File: src/rtl/chan_mux_scan.sv
// chan_mux_scan: N-channel, W-bit selector with a registered output, a held
// channel-select register, manual load and automatic round-robin scan.
// Optional build macro CHAN_MUX_SCAN_BLANK_EN: forces out to BLANK_VAL in
// every cycle tick is high, hiding the old channel across a select change.

// One channel of the selector: passes its data only when selected, so the
// lane outputs are one-hot and can simply be OR-ed together.
module chan_mux_scan_lane #(
  parameter int WIDTH = 4,
  parameter int SEL_W = 2,
  parameter int IDX   = 0
) (
  input  logic [SEL_W-1:0] sel,
  input  logic [WIDTH-1:0] din,
  output logic [WIDTH-1:0] dout
);
  assign dout = (sel == SEL_W'(IDX)) ? din : '0;
endmodule

module chan_mux_scan #(
  parameter int WIDTH     = 4,
  parameter int CHANNELS  = 4,
  parameter int SEL_W     = 2,
  parameter int PERIOD    = 1000,
  parameter int BLANK_VAL = 0
) (
  input  logic                      clk,
  input  logic                      rst_n,
  input  logic                      mode,
  input  logic                      sel_load,
  input  logic [SEL_W-1:0]          sel_in,
  input  logic [CHANNELS*WIDTH-1:0] in_bus,
  output logic [WIDTH-1:0]          out,
  output logic [SEL_W-1:0]          cur_sel,
  output logic                      tick
);

  // counter only ever needs to reach PERIOD-1
  localparam int CNT_W = (PERIOD > 1) ? $clog2(PERIOD) : 1;
  localparam logic [CNT_W-1:0] CNT_TERM = CNT_W'(PERIOD - 1);
  localparam logic [SEL_W-1:0] SEL_LAST = SEL_W'(CHANNELS - 1);
  localparam logic [WIDTH-1:0] BLANK_W  = WIDTH'(BLANK_VAL);

`ifdef CHAN_MUX_SCAN_BLANK_EN
  localparam bit BLANK_EN = 1'b1;
`else
  localparam bit BLANK_EN = 1'b0;
`endif

  logic [CNT_W-1:0]                cnt, cnt_d;
  logic [SEL_W-1:0]                sel_d;
  logic                            tick_d;
  logic                            load_ok;
  logic                            term;
  logic [WIDTH-1:0]                mux_d;
  logic [CHANNELS-1:0][WIDTH-1:0]  lane_q;

  // per-channel gated data, selected by the held register (never by sel_in)
  for (genvar k = 0; k < CHANNELS; k++) begin : g_lane
    chan_mux_scan_lane #(
      .WIDTH (WIDTH),
      .SEL_W (SEL_W),
      .IDX   (k)
    ) u_lane (
      .sel  (cur_sel),
      .din  (in_bus[k*WIDTH +: WIDTH]),
      .dout (lane_q[k])
    );
  end

  // OR-combine the one-hot lane outputs
  always_comb begin
    mux_d = '0;
    for (int k = 0; k < CHANNELS; k++) mux_d = mux_d | lane_q[k];
  end

  // out-of-range loads behave exactly as if no strobe had been given
  assign load_ok = sel_load && (32'(sel_in) < 32'(CHANNELS));
  assign term    = (cnt == CNT_TERM);

  // next select / counter / tick: load beats scan advance beats hold
  always_comb begin
    sel_d  = cur_sel;
    cnt_d  = '0;
    tick_d = 1'b0;
    if (load_ok) begin
      sel_d  = sel_in;
      tick_d = 1'b1;
    end else if (mode) begin
      if (term) begin
        sel_d  = (cur_sel == SEL_LAST) ? '0 : cur_sel + SEL_W'(1);
        tick_d = 1'b1;
      end else begin
        cnt_d = cnt + CNT_W'(1);
      end
    end
  end

  // state and registered output; out samples the channel held this cycle
  always_ff @(posedge clk) begin
    if (!rst_n) begin
      cur_sel <= '0;
      cnt     <= '0;
      tick    <= 1'b0;
      out     <= '0;
    end else begin
      cur_sel <= sel_d;
      cnt     <= cnt_d;
      tick    <= tick_d;
      out     <= (BLANK_EN && tick_d) ? BLANK_W : mux_d;
    end
  end

endmodule

File: config.mk
export PLATFORM = ihp-sg13g2
export DESIGN_NAME = chan_mux_scan
export DESIGN_NICKNAME = d
export VERILOG_FILES = /design/src/rtl/chan_mux_scan.sv
export SDC_FILE = /design/constraint.sdc
export NUM_CORES = 1
export LEC_CHECK = 0
export BUFFER_PORTS_ARGS = -buffer_cell sg13g2_buf_2
export CORE_AREA = 18 18 81 84
export DETAILED_ROUTE_END_ITERATION = 10
export DIE_AREA = 0 0 99 102
export PLACE_DENSITY = 0.65
export SLEW_MARGIN = 15
export SYNTH_ARGS = -nofsm -noshare
export SYNTH_HDL_FRONTEND = slang
export SYNTH_SLANG_ARGS = --single-unit
export TNS_END_PERCENT = 50
File: constraint.sdc
create_clock -name clk -period 2.87 [get_ports clk]
set_clock_uncertainty 0.15 [all_clocks]
set_input_delay 0.574 -clock clk [delete_from_list [all_inputs] [get_ports clk]]
set_output_delay 0.574 -clock clk [all_outputs]
set_load 0.005 [all_outputs]
Word-level counts from Yosys, hierarchy flattened
Cells that the tools add are included.

storage, ports and cells
  bits in registers = 17
  bits of input ports = 22
  output and inout bits = 7
  logic and storage cells = 31

operators by class
  $add $sub $neg = 2
  equal/unequal tests = 4
  mux-type cells = 11
  bitwise gates (word level) = 5
  reductions and logical operators = 5

operators by type and width
  kind                                                                    number
  4-bit 2-to-1 mux                                                        4
  4-bit bitwise OR                                                        3
  10-bit by 1-bit adder with 10-bit output (second input constant)        1
  10-bit equality test (second input constant)                            1
  2-bit 2-to-1 mux                                                        4
  2-bit equality test (second input constant)                             2
  2-bit nonzero test                                                      2
  4-bit OR reduction                                                      1
  1-bit 2-to-1 mux                                                        3
  2-bit by 1-bit adder with 2-bit output (second input constant)          1
  2-bit by 1-bit equality test with 1-bit output (second input constant)  1
  2-bit logical NOT                                                       1
  1-bit inverter                                                          2
  2-bit AND reduction                                                     1

Depth between registers and ports, before layout
Gate-level depths: netlist (run 1).

  depth after elaboration = 5
  gate-level depth with buffers = 5
  mapped depth without buffers = 4

Hierarchy
Synthesis (run 1) repeated with hierarchy kept, for this count alone.

second synthesis, totals
  cells, all modules = 98
  area total of the unflattened synthesis = 1669.2 um^2

modules (own cells, without submodules)
  module                                     instances  cells each  area each (um^2)  seq. area each (um^2)
  chan_mux_scan                              1          79          1473.3            832.8
  chan_mux_scan_lane (g_lane[1].u_lane ...)  2          5           49.0              0.0
  chan_mux_scan_lane (g_lane[3].u_lane)      1          4           50.8              0.0
  chan_mux_scan_lane (g_lane[0].u_lane)      1          5           47.2              0.0

Least setup slack after synthesis (run 1)
OpenSTA, ideal clock, no wires.

  kind = input to register
  start = in sel_load
  end = reg cnt[8]
  setup time = 0.121 ns
  arrival time = 1.020 ns
  required time = 2.599 ns
  slack = 1.579 ns
  stages = 5
  buffers on the path = 1
  cells stage by stage = inv_1 nand3_1 a21o_1 buf_2 nor2_1

between the ends
  longest elaborated chain between the ends = 1

RTL lines
  item                                 RTL line  source
  from (decl)                          30        input logic sel_load,
  4-bit OR reduction (no source line)  --
  to (signal assigned)                 108       cnt <= cnt_d;
  to (decl)                            50        logic [CNT_W-1:0] cnt, cnt_d;

No other way between the ends.
A chain may end at the register's enable or synchronous reset.

Worst setup path after layout (run 1)
  start = reg cur_sel[1]
  end = out cur_sel[1]

RTL lines
  item                    RTL line  source
  from (decl)             34        output logic [SEL_W-1:0] cur_sel,
  from (signal assigned)  107       cur_sel <= sel_d;

No word-level cell between the ends.

==> flow_summary.json, run 1 <==
{
  "avgSynthCellArea_um2": 19.94,
  "vdd.ir_drop.worst_mv": 0.8897,
  "syn2layout_area_growth_pct": 23.60,
  "antenna_found_initial": 0,
  "wl_metal2_mm": 1.672,
  "die_h_um": 102,
  "slew_violations": 0,
  "clkTransAtPathRegs_ps": 60,
  "setup_viol": 0,
  "cp-end-kind": "output pin",
  "cts_buffers": 5,
  "vias": 622,
  "netlist_area_um2": 1615,
  "post_drt_wl_per_cell_um": 20.71,
  "taps": 0,
  "fin_tns_setup_ps": 0,
  "vias_per_cell": 4.822,
  "path_cells": "buf_2",
  "io_pins": 29,
  "grt_overflow": 0,
  "dp_hpwl_mm": 2.246,
  "dr.pass1.iters": 4,
  "rsz0062_at_grt": "false",
  "critPathLaunchType": "flip-flop",
  "worstSetupPathType": "flip-flop to output pin",
  "fin_crit_ps": 1380,
  "grt_max_degree": 9,
  "clock_path_buffers": 2,
  "cts_root_buf": "buf_2",
  "critPathArrivalTime_ps": 660,
  "crit_slowest_cell": "dfrbpq_1",
  "worstMarginPinSlew_ps": 230.8,
  "place_inst": 121,
  "die_x_um": 99,
  "hold_viol": 0,
  "ys_ff_latch": 17,
  "grt_pass1_wl_mm": 4.442,
  "core_um2": 4010,
  "fmax_mhz": 724.6,
  "grt_pass1_vias": 694,
  "nFillCells": 237,
  "drive_gt1_frac": 0.2868,
  "htree_num_levels": 2,
  "cts_resized": 0,
  "routed-wl-metal4_um": 25,
  "stdcell_count": 129,
  "status": "completed",
  "metal3_length_um": 974,
  "ys.flop_type": "dfrbpq_1",
  "drv_fanout": 0,
  "crit_family": "flip-flops",
  "drc_errors": 0,
  "ant_nets": 0,
  "power_density_nw_per_um2": 228.1,
  "ys_seq_area_frac": 0.5157,
  "min_period_over_period": 0.4809,
  "diodes": 0,
  "drt-initial-drc-count": 61,
  "netlist_instances": 81,
  "place.gp.congestion": 0.4355,
  "wl_mm": 2.671,
  "path_buf_inv": 1,
  "top_layer_used": "Metal4",
  "insertion_delay_ps": 190,
  "synth.distinct_cells": 27,
  "slew_headroom": 0.9079,
  "required_ps": 2150,
  "nNetsFinal": 150,
  "hold_buffers": 0,
  "critPathMaxFanout": 7,
  "tritoncts": "done",
  "yosysWarnings": 1,
  "row_count": 17,
  "cts_setup_buffers": 0,
  "io_buffer_count": 28,
  "dieArea_um2": 10100,
  "hp-class": "flip-flop to flip-flop",
  "grt.total_usage": 0.04182,
  "clock-sinks": 17,
  "p_leak_uw": 0.1329,
  "critPathMaxStageDelay_ps": 330,
  "drv_cap": 0,
  "start_util": 0.4027
}
## cell usage in the layout (no fill, tap or decap), types with 2 or more instances in the layout
cell type / n
nor2_2: 2
inv_1: 5
buf_2: 33
o21ai_1: 2
xor2_1: 6
and2_1: 4
nor2_1: 10
nand2_1: 5
tiehi: 17
and4_1: 2
dfrbpq_1: 17
nand4_1: 3
nand3_1: 4
xnor2_1: 4
mux4_1: 4
## area by class of cell
type / instances / area [um^2] / area share
multi-input combinational: 57 / 713.1 / 0.3573
clock inverter: 3 / 16.33 / 0.008182
clock buffer: 5 / 45.36 / 0.02273
sequential: 17 / 832.8 / 0.4173
inverter: 2 / 10.89 / 0.005455
timing repair buffer: 28 / 254.0 / 0.1273
tie: 17 / 123.4 / 0.06182
## per-stage QoR
step                      hold WS, ps  utilization  total power (uW)  worst slack, ps  instance area, um^2
after floorplan                 139.8            -             354.4             1579                 1731
after global placement          164.6       0.4824             371.1             1431                 1934
after detailed placement        167.5       0.4824             371.8             1397                 1934
after CTS                       181.0       0.4977             458.9             1473                 1996
after global routing            193.9       0.4977             472.6             1418                 1996
final                           177.5       0.4977             455.3             1490                 1996
## state kept, by name (all words and copies together) (netlist names)
| name | flops |
|---|---|
| tick | 1 |
| cur_sel | 2 |
| out | 4 |
| cnt | 10 |
## routing by layer
metal / up-vias / global-route usage
Metal1: 374 / -
Metal2: 244 / 0.1180
Metal3: 4 / 0.05574
Metal4: 0 / 0
Metal5: - / 0
## cell usage after synthesis (2+ instances only)
library cell / instances / area share
xor2_1: 6 / 0.054
nand2_1: 5 / 0.022
o21ai_1: 2 / 0.011
and4_1: 2 / 0.018
nor2_1: 10 / 0.045
dfrbpq_1: 17 / 0.52
mux4_1: 4 / 0.094
nand3_1: 4 / 0.022
xnor2_1: 4 / 0.036
nand4_1: 3 / 0.020
inv_1: 2 / 0.0067
nor2_2: 2 / 0.013
buf_2: 3 / 0.017
and2_1: 4 / 0.022
## path summary, 6_finish.rpt
| path | startpoint | end | slack, ps | depth (start not counted) |
|---|---|---|---|---|
| min reg2reg | cnt[0] | cnt[0] | 180 | 1 |
| min | cnt[0] | cnt[0] | 180 | 1 |
| max reg2reg | cnt[0] | cnt[9] | 1740 | 4 |
| max | cur_sel[1] | cur_sel[1] | 1490 | 1 |
## kinds of logic (layout without fill, tap and decap cells)
| logic type | Yosys count | after routing | synth area share |
|---|---|---|---|
| AND/OR/NAND/NOR | 39 | 39 | 0.2326 |
| flip-flops | 17 | 17 | 0.5157 |
| XOR/XNOR | 10 | 10 | 0.08989 |
| buffers and inverters | 6 | 38 | 0.03820 |
| AO/OA/AOI/OAI | 4 | 4 | 0.02472 |
| multiplexers | 4 | 4 | 0.09438 |
| other | 1 | 17 | 0.004494 |
## power breakdown
group / switching (uW) / internal, uW
clock network: 50.7 / 37.6
logic: 12.2 / 22.4
registers: 4.66 / 328
total: 67.6 / 388
No activity file was read; power rests on OpenSTA's default activity.
==> run 2: changes to the inputs <==
Settings changed: PLACE_DENSITY 0.65 to 0.68.
Clock period 2.87 ns to 1.1 ns, I/O delays scaled along.
==> run 2 against run 1 <==
Compared with the run above: clock power rose to 2.7 times the previous value; first-iteration DRC count fell by 46%; worst hold slack got worse by 95 ps; register-to-register slack got worse by 1700 ps; sequential power rose to 2.6 times the previous value; critical path depth rose by 4; non-clock buffer count rose by 11; critical path type is now flip-flop to flip-flop; critical endpoint is now cur_sel[0]; largest cell class unchanged; largest power group unchanged.
==> flow_summary.json, run 2 (synthesis gave the netlist of run 1 again) <==
{
  "core_um2": 4010,
  "switchingPower_uw": 187.3,
  "die_h_um": 102,
  "multi_input_area_um2": 716.7,
  "drive_gt1_frac": 0.3214,
  "ant_nets": 0,
  "rsz0062_at_grt": "true",
  "path_cells": "buf_8 > nand4_1 > nor4_2 > xnor2_1 > a21oi_1",
  "htree_num_levels": 2,
  "critPathArrivalTime_ps": 980,
  "clkTransAtPathRegs_ps": 60,
  "power_density_nw_per_um2": 571.5,
  "pwr-share-comb": 0.083,
  "insertion_delay_ps": 190,
  "row_count": 17,
  "fin_util": 0.5249,
  "critPathMaxFanout": 3,
  "clock_path_buffers": 2,
  "largestRegisters": "cnt (10), out (4), cur_sel (2)",
  "fmax_mhz": 949.9,
  "grt_pass1_vias": 712,
  "drc_errors": 0,
  "slew_violations": 0,
  "switching_share": 0.1557,
  "drv_cap": 0,
  "drv_fanout": 0,
  "seq_area_um2": 838.3,
  "power.clock.fraction": 0.199,
  "hold_viol": 0,
  "intPower_uw": 1015,
  "reg2regPathDepth": 5,
  "stdcell_count": 140,
  "min_period_over_period": 0.9571,
  "cp.depth": 5,
  "setup_viol": 0,
  "clock-sinks": 17,
  "worstSetupPathType": "flip-flop to flip-flop",
  "hold_slack_ps": 82.66,
  "crit_slowest_cell": "dfrbpq_2",
  "post_drt_wl_per_cell_um": 21.42,
  "grt_overflow": 0,
  "tritoncts": "done",
  "cts_root_buf": "buf_2",
  "die_x_um": 99,
  "hp-class": "input pin to flip-flop",
  "vias": 663,
  "place.gp.congestion": 0.4355,
  "io_buffer_count": 28,
  "required_ps": 1020,
  "grt.total_usage": 0.04401,
  "antenna_found_initial": 0,
  "critPathMaxStageDelay_ps": 210,
  "slew_headroom": 0.9054,
  "regMostFlops": "cnt",
  "wl_mm": 2.999,
  "whs_path_depth": 3,
  "final_cell_mix": "buf_2 (35), tiehi (17), dfrbpq_1 (14)",
  "drt-initial-drc-count": 33,
  "dieArea_um2": 10100,
  "seq_power_share": 0.718,
  "dp_hpwl_mm": 2.411,
  "status": "completed",
  "largest_reg_flops": 10,
  "vias_per_cell": 4.736,
  "cts_buffers": 5,
  "path_buf_inv": 1,
  "taps": 0,
  "grt_max_degree": 8,
  "vdd.ir_drop.worst_mv": 3.555,
  "cp-end-kind": "flip-flop",
  "crit_family": "simple AND/OR/NAND/NOR gates",
  "syn2layout_area_growth_pct": 30.34,
  "fin_crit_ps": 1053,
  "p_leak_uw": 0.1293,
  "place_inst": 130,
  "worstMarginPinSlew_ps": 237.1,
  "io_pins": 29,
  "nNetsFinal": 161,
  "layout_commonest_cell": "buf_2",
  "dr.pass1.iters": 4,
  "grt_pass1_wl_mm": 4.701,
  "critPathLaunchType": "flip-flop",
  "start_util": 0.4027,
  "diodes": 0,
  "nFillCells": 228
}
-- run 2: cell count changes in the layout (fill, tap and decap cells not counted) --
cell	delta
dfrbpq_2	+3
buf_8	+1
a21o_2	+1
and4_2	+1
dfrbpq_1	-3
and4_1	-1
a21o_1	-1
buf_1	+8
buf_2	+2
-- run 2: layout make-up --
class	count	share of cell area
sequential	17	0.3983
timing repair buffer	39	0.1681
inverter	2	0.005172
clock inverter	3	0.007759
clock buffer	5	0.02155
multi-input combinational	57	0.3405
tie	17	0.05862
-- run 2: worst register-to-register path, delay by kind of cell (launching register included) --
kind,cells,stage delay [ps]
buffers and inverters,1,70
AO/OA/AOI/OAI,1,60
XOR/XNOR,1,130
AND/OR/NAND/NOR,2,310
flip-flops,1,210
-- run 2: timing repair --
item | in CTS | in global routing
endpoints found under the setup margin | 0 | 8
hold buffers | 0 | 0
setup buffers | 0 | 2
resized for setup | 0 | 8
endpoints found under the hold margin | 0 | 0
-- run 2: path summary, 6_finish.rpt --
path | from | end | slack, ps
setup / recovery | cnt[1] | cur_sel[0] | 50
hold / removal | sel_in[0] | cur_sel[0] | 80
setup reg to reg | cnt[1] | cur_sel[0] | 50
hold reg to reg | cnt[3] | cnt[3] | 190
-- run 2: power by group through the flow --
| stage | clock, uW | sequential, uW | combinational (uW) |
|---|---|---|---|
| CTS | 250 | 862 | 99.3 |
| global route | 275 | 863 | 109 |
| floorplan | 0 | 872 | 52.7 |
| detailed placement | 0 | 875 | 97.9 |
| finish | 239 | 863 | 100 |
| global placement | 0 | 875 | 97.3 |
-- run 2: per-layer routing --
layer	global-route usage	wire length (um)	share of wire
Metal5	0	0	0
Metal2	0.1246	1777	0.59
Metal4	0	15	0.0050
Metal3	0.05834	1206	0.40
-- run 2: through the flow --
stage	area, um^2	worst slack (ps)	setup TNS (ps)	total power [uW]
6_report	2105	47.21	0	1203
4_1_cts	2063	12.47	0	1211
2_1_floorplan	1731	62.29	0	924.7
5_1_grt	2105	-21.83	-58.32	1247
3_5_place_dp	2001	27.42	0	973.4
3_3_place_gp	2001	37.22	0	972.3
==> run 3: changes to the inputs <==
Settings changed: PLACE_DENSITY 0.68 to 0.7, SYNTH_HIERARCHICAL set to 1.
==> run 3 against run 2 <==
Compared with the run above: power up 0.70%; sequential share of layout area down 1.8 points; cell count up 17%; worst hold slack better by 12 ps; critical path depth unchanged; die area unchanged; synthesized cell count up 21%; sequential cell count unchanged; area after synthesis up 3.4%; largest cell class unchanged; design area up 4.7%; first-iteration DRC count up 130%; via count up 21%.
==> flow_summary.json, run 3 <==
{
  "grt_max_degree": 9,
  "multi_input_area_um2": 798.3,
  "place.gp.congestion": 0.4621,
  "drc_errors": 0,
  "antenna_found_initial": 0,
  "setup_viol": 0,
  "switchingPower_uw": 199.4,
  "p_leak_uw": 0.1213,
  "ys_seq_area_frac": 0.4989,
  "fmax_mhz": 934.9,
  "hold_viol": 0,
  "layout_commonest_cell": "buf_2",
  "final_cell_mix": "buf_2 (35), tiehi (17), dfrbpq_1 (14)",
  "hp-class": "input pin to flip-flop",
  "die_h_um": 102,
  "post_drt_wl_per_cell_um": 19.54,
  "r2r-start": "cnt[2]",
  "power.clock.fraction": 0.202,
  "critPathLaunchType": "flip-flop",
  "start_util": 0.4163,
  "power_density_nw_per_um2": 549.5,
  "drt-initial-drc-count": 75,
  "dr.pass1.iters": 4,
  "grt_pass1_vias": 788,
  "taps": 0,
  "nNetsFinal": 185,
  "slew_headroom": 0.9070,
  "diodes": 0,
  "ys.flop_type": "dfrbpq_1",
  "dieArea_um2": 10100,
  "critPathMaxFanout": 4,
  "worstSetupPathType": "flip-flop to flip-flop",
  "worstMarginPinSlew_ps": 233.1,
  "switching_share": 0.1646,
  "io_buffer_count": 28,
  "cp-end-kind": "flip-flop",
  "path_cells": "nand3_1 > buf_2 > nor4_2 > xnor2_1 > nor2_1",
  "min_period_over_period": 0.9724,
  "vdd.ir_drop.worst_mv": 3.836,
  "crit_slowest_cell": "dfrbpq_1",
  "critPathArrivalTime_ps": 1000,
  "tritoncts": "done",
  "metal3_length_mm": 1.225,
  "grt_pass1_wl_mm": 5.162,
  "die_x_um": 99,
  "netlist_area_um2": 1669,
  "required_ps": 1030,
  "vias": 802,
  "fin_crit_ps": 1070,
  "grt_overflow": 0,
  "clock-sinks": 17,
  "slew_violations": 0,
  "cts_root_buf": "buf_2",
  "drive_gt1_frac": 0.2683,
  "grt.total_usage": 0.04808,
  "cts_setup_buffers": 0,
  "wl_mm": 3.205,
  "clkTransAtPathRegs_ps": 60,
  "yosysMostFrequentCell": "dfrbpq_1",
  "top_layer_used": "Metal4",
  "synth_top_area_frac": 0.4989,
  "yosys-top-cells-count": "dfrbpq_1 (17), nor2_1 (13), and2_1 (12)",
  "clock_path_buffers": 2,
  "rsz0062_at_grt": "true",
  "seq_area_um2": 838.3,
  "vias_per_cell": 4.890,
  "min_from": "sel_in[0]",
  "status": "completed",
  "synth.distinct_cells": 26,
  "ant_nets": 0,
  "io_pins": 29,
  "routed-wl-metal4_um": 13,
  "ys_ff_latch": 17,
  "yosysWarnings": 7,
  "cts_buffers": 5,
  "intPower_uw": 1012,
  "row_count": 17,
  "core_um2": 4010,
  "hold_buffers": 0,
  "power_uw": 1211,
  "netlist_instances": 98,
  "largest_reg_flops": 10,
  "insertion_delay_ps": 190,
  "synth_top_area_cell": "dfrbpq_1",
  "regMostFlops": "cnt",
  "drv_fanout": 0,
  "startpoint": "cnt[2]",
  "drv_cap": 0,
  "syn2layout_area_growth_pct": 32.07,
  "largestRegisters": "cnt (10), out (4), cur_sel (2)",
  "fin_tns_setup_ps": 0,
  "htree_num_levels": 2,
  "avgSynthCellArea_um2": 17.03,
  "nFillCells": 236,
  "critPathMaxStageDelay_ps": 230,
  "dp_hpwl_mm": 2.601,
  "wl_metal2_mm": 1.966,
  "pwr-share-comb": 0.084,
  "synth_area_leaders": "dfrbpq_1 (50%), and2_1 (6.5%), xnor2_1 (6.1%)",
  "seq_power_share": 0.714
}
==> run 3: cell count changes in the layout (fill, tap and decap cells not counted), moves of 4 or more <==
cell     before  now
nor4_1        0    5
buf_1         8   13
and2_1        4   12
mux4_1        4    0
nor2b_1       1    5
and3_1        1    6
==> run 3: critical path: cells and delay by family (launching register included) <==
family / cells / cell delay [ps]
xor+xnor: 1 / 120
buf+inv: 1 / 130
simple gates: 3 / 330
flops: 1 / 230
==> run 3: power groups by stage <==
stage	registers [uW]	logic [uW]	clock network, uW
floorplan	878	46.9	0
global route	865	115	283
finish	865	102	244
detailed placement	877	102	0
global placement	877	99.2	0
CTS	863	103	254
==> run 3: cells by family after synthesis <==
kind of cell / synth area share
AND/OR/NAND/NOR: 0.3696
flip-flops: 0.4989
XOR/XNOR: 0.08696
AO/OA/AOI/OAI: 0.02174
buffers and inverters: 0.01848
other: 0.004348
==> run 3: layout make-up <==
class                      instances  area share
clock buffer                       5     0.02058
clock inverter                     3    0.007407
inverter                           3    0.007407
multi-input combinational         76      0.3621
sequential                        17      0.3802
tie                               17     0.05597
timing repair buffer              43      0.1663
==> run 3: what timing repair did <==
| action | CTS | global route |
|---|---|---|
| gates resized for setup | 1 | 4 |
| pin swaps | 0 | 1 |
| endpoints found under the setup margin | 3 | 13 |
==> run 3: routing by layer <==
metal	vias to the layer above	global-route usage
Metal4	0	0
Metal1	458	-
Metal3	6	0.06726
Metal5	-	0
Metal2	338	0.1316
==> run 3: path summary, 6_finish.rpt <==
kind / endpoint / slack, ps / depth (start not counted)
hold reg to reg: cnt[9] / 190 / 2
hold / removal: cur_sel[0] / 90 / 3
setup / recovery: cnt[8] / 30 / 5
setup reg to reg: cnt[8] / 30 / 5
==> run 3: per-stage QoR <==
step           cells  hold slack [ps]  instance area (um^2)  setup WS [ps]  utilization
4_1_cts          164            83.88                  2197          6.609       0.5480
3_3_place_gp     156            168.4                  2134          18.61       0.5321
3_5_place_dp     156            175.8                  2134         -3.730       0.5321
5_1_grt          164            66.55                  2205         -21.69       0.5498
2_1_floorplan    114            141.3                  1785          92.63            -
6_report         164            94.28                  2205          30.36       0.5498
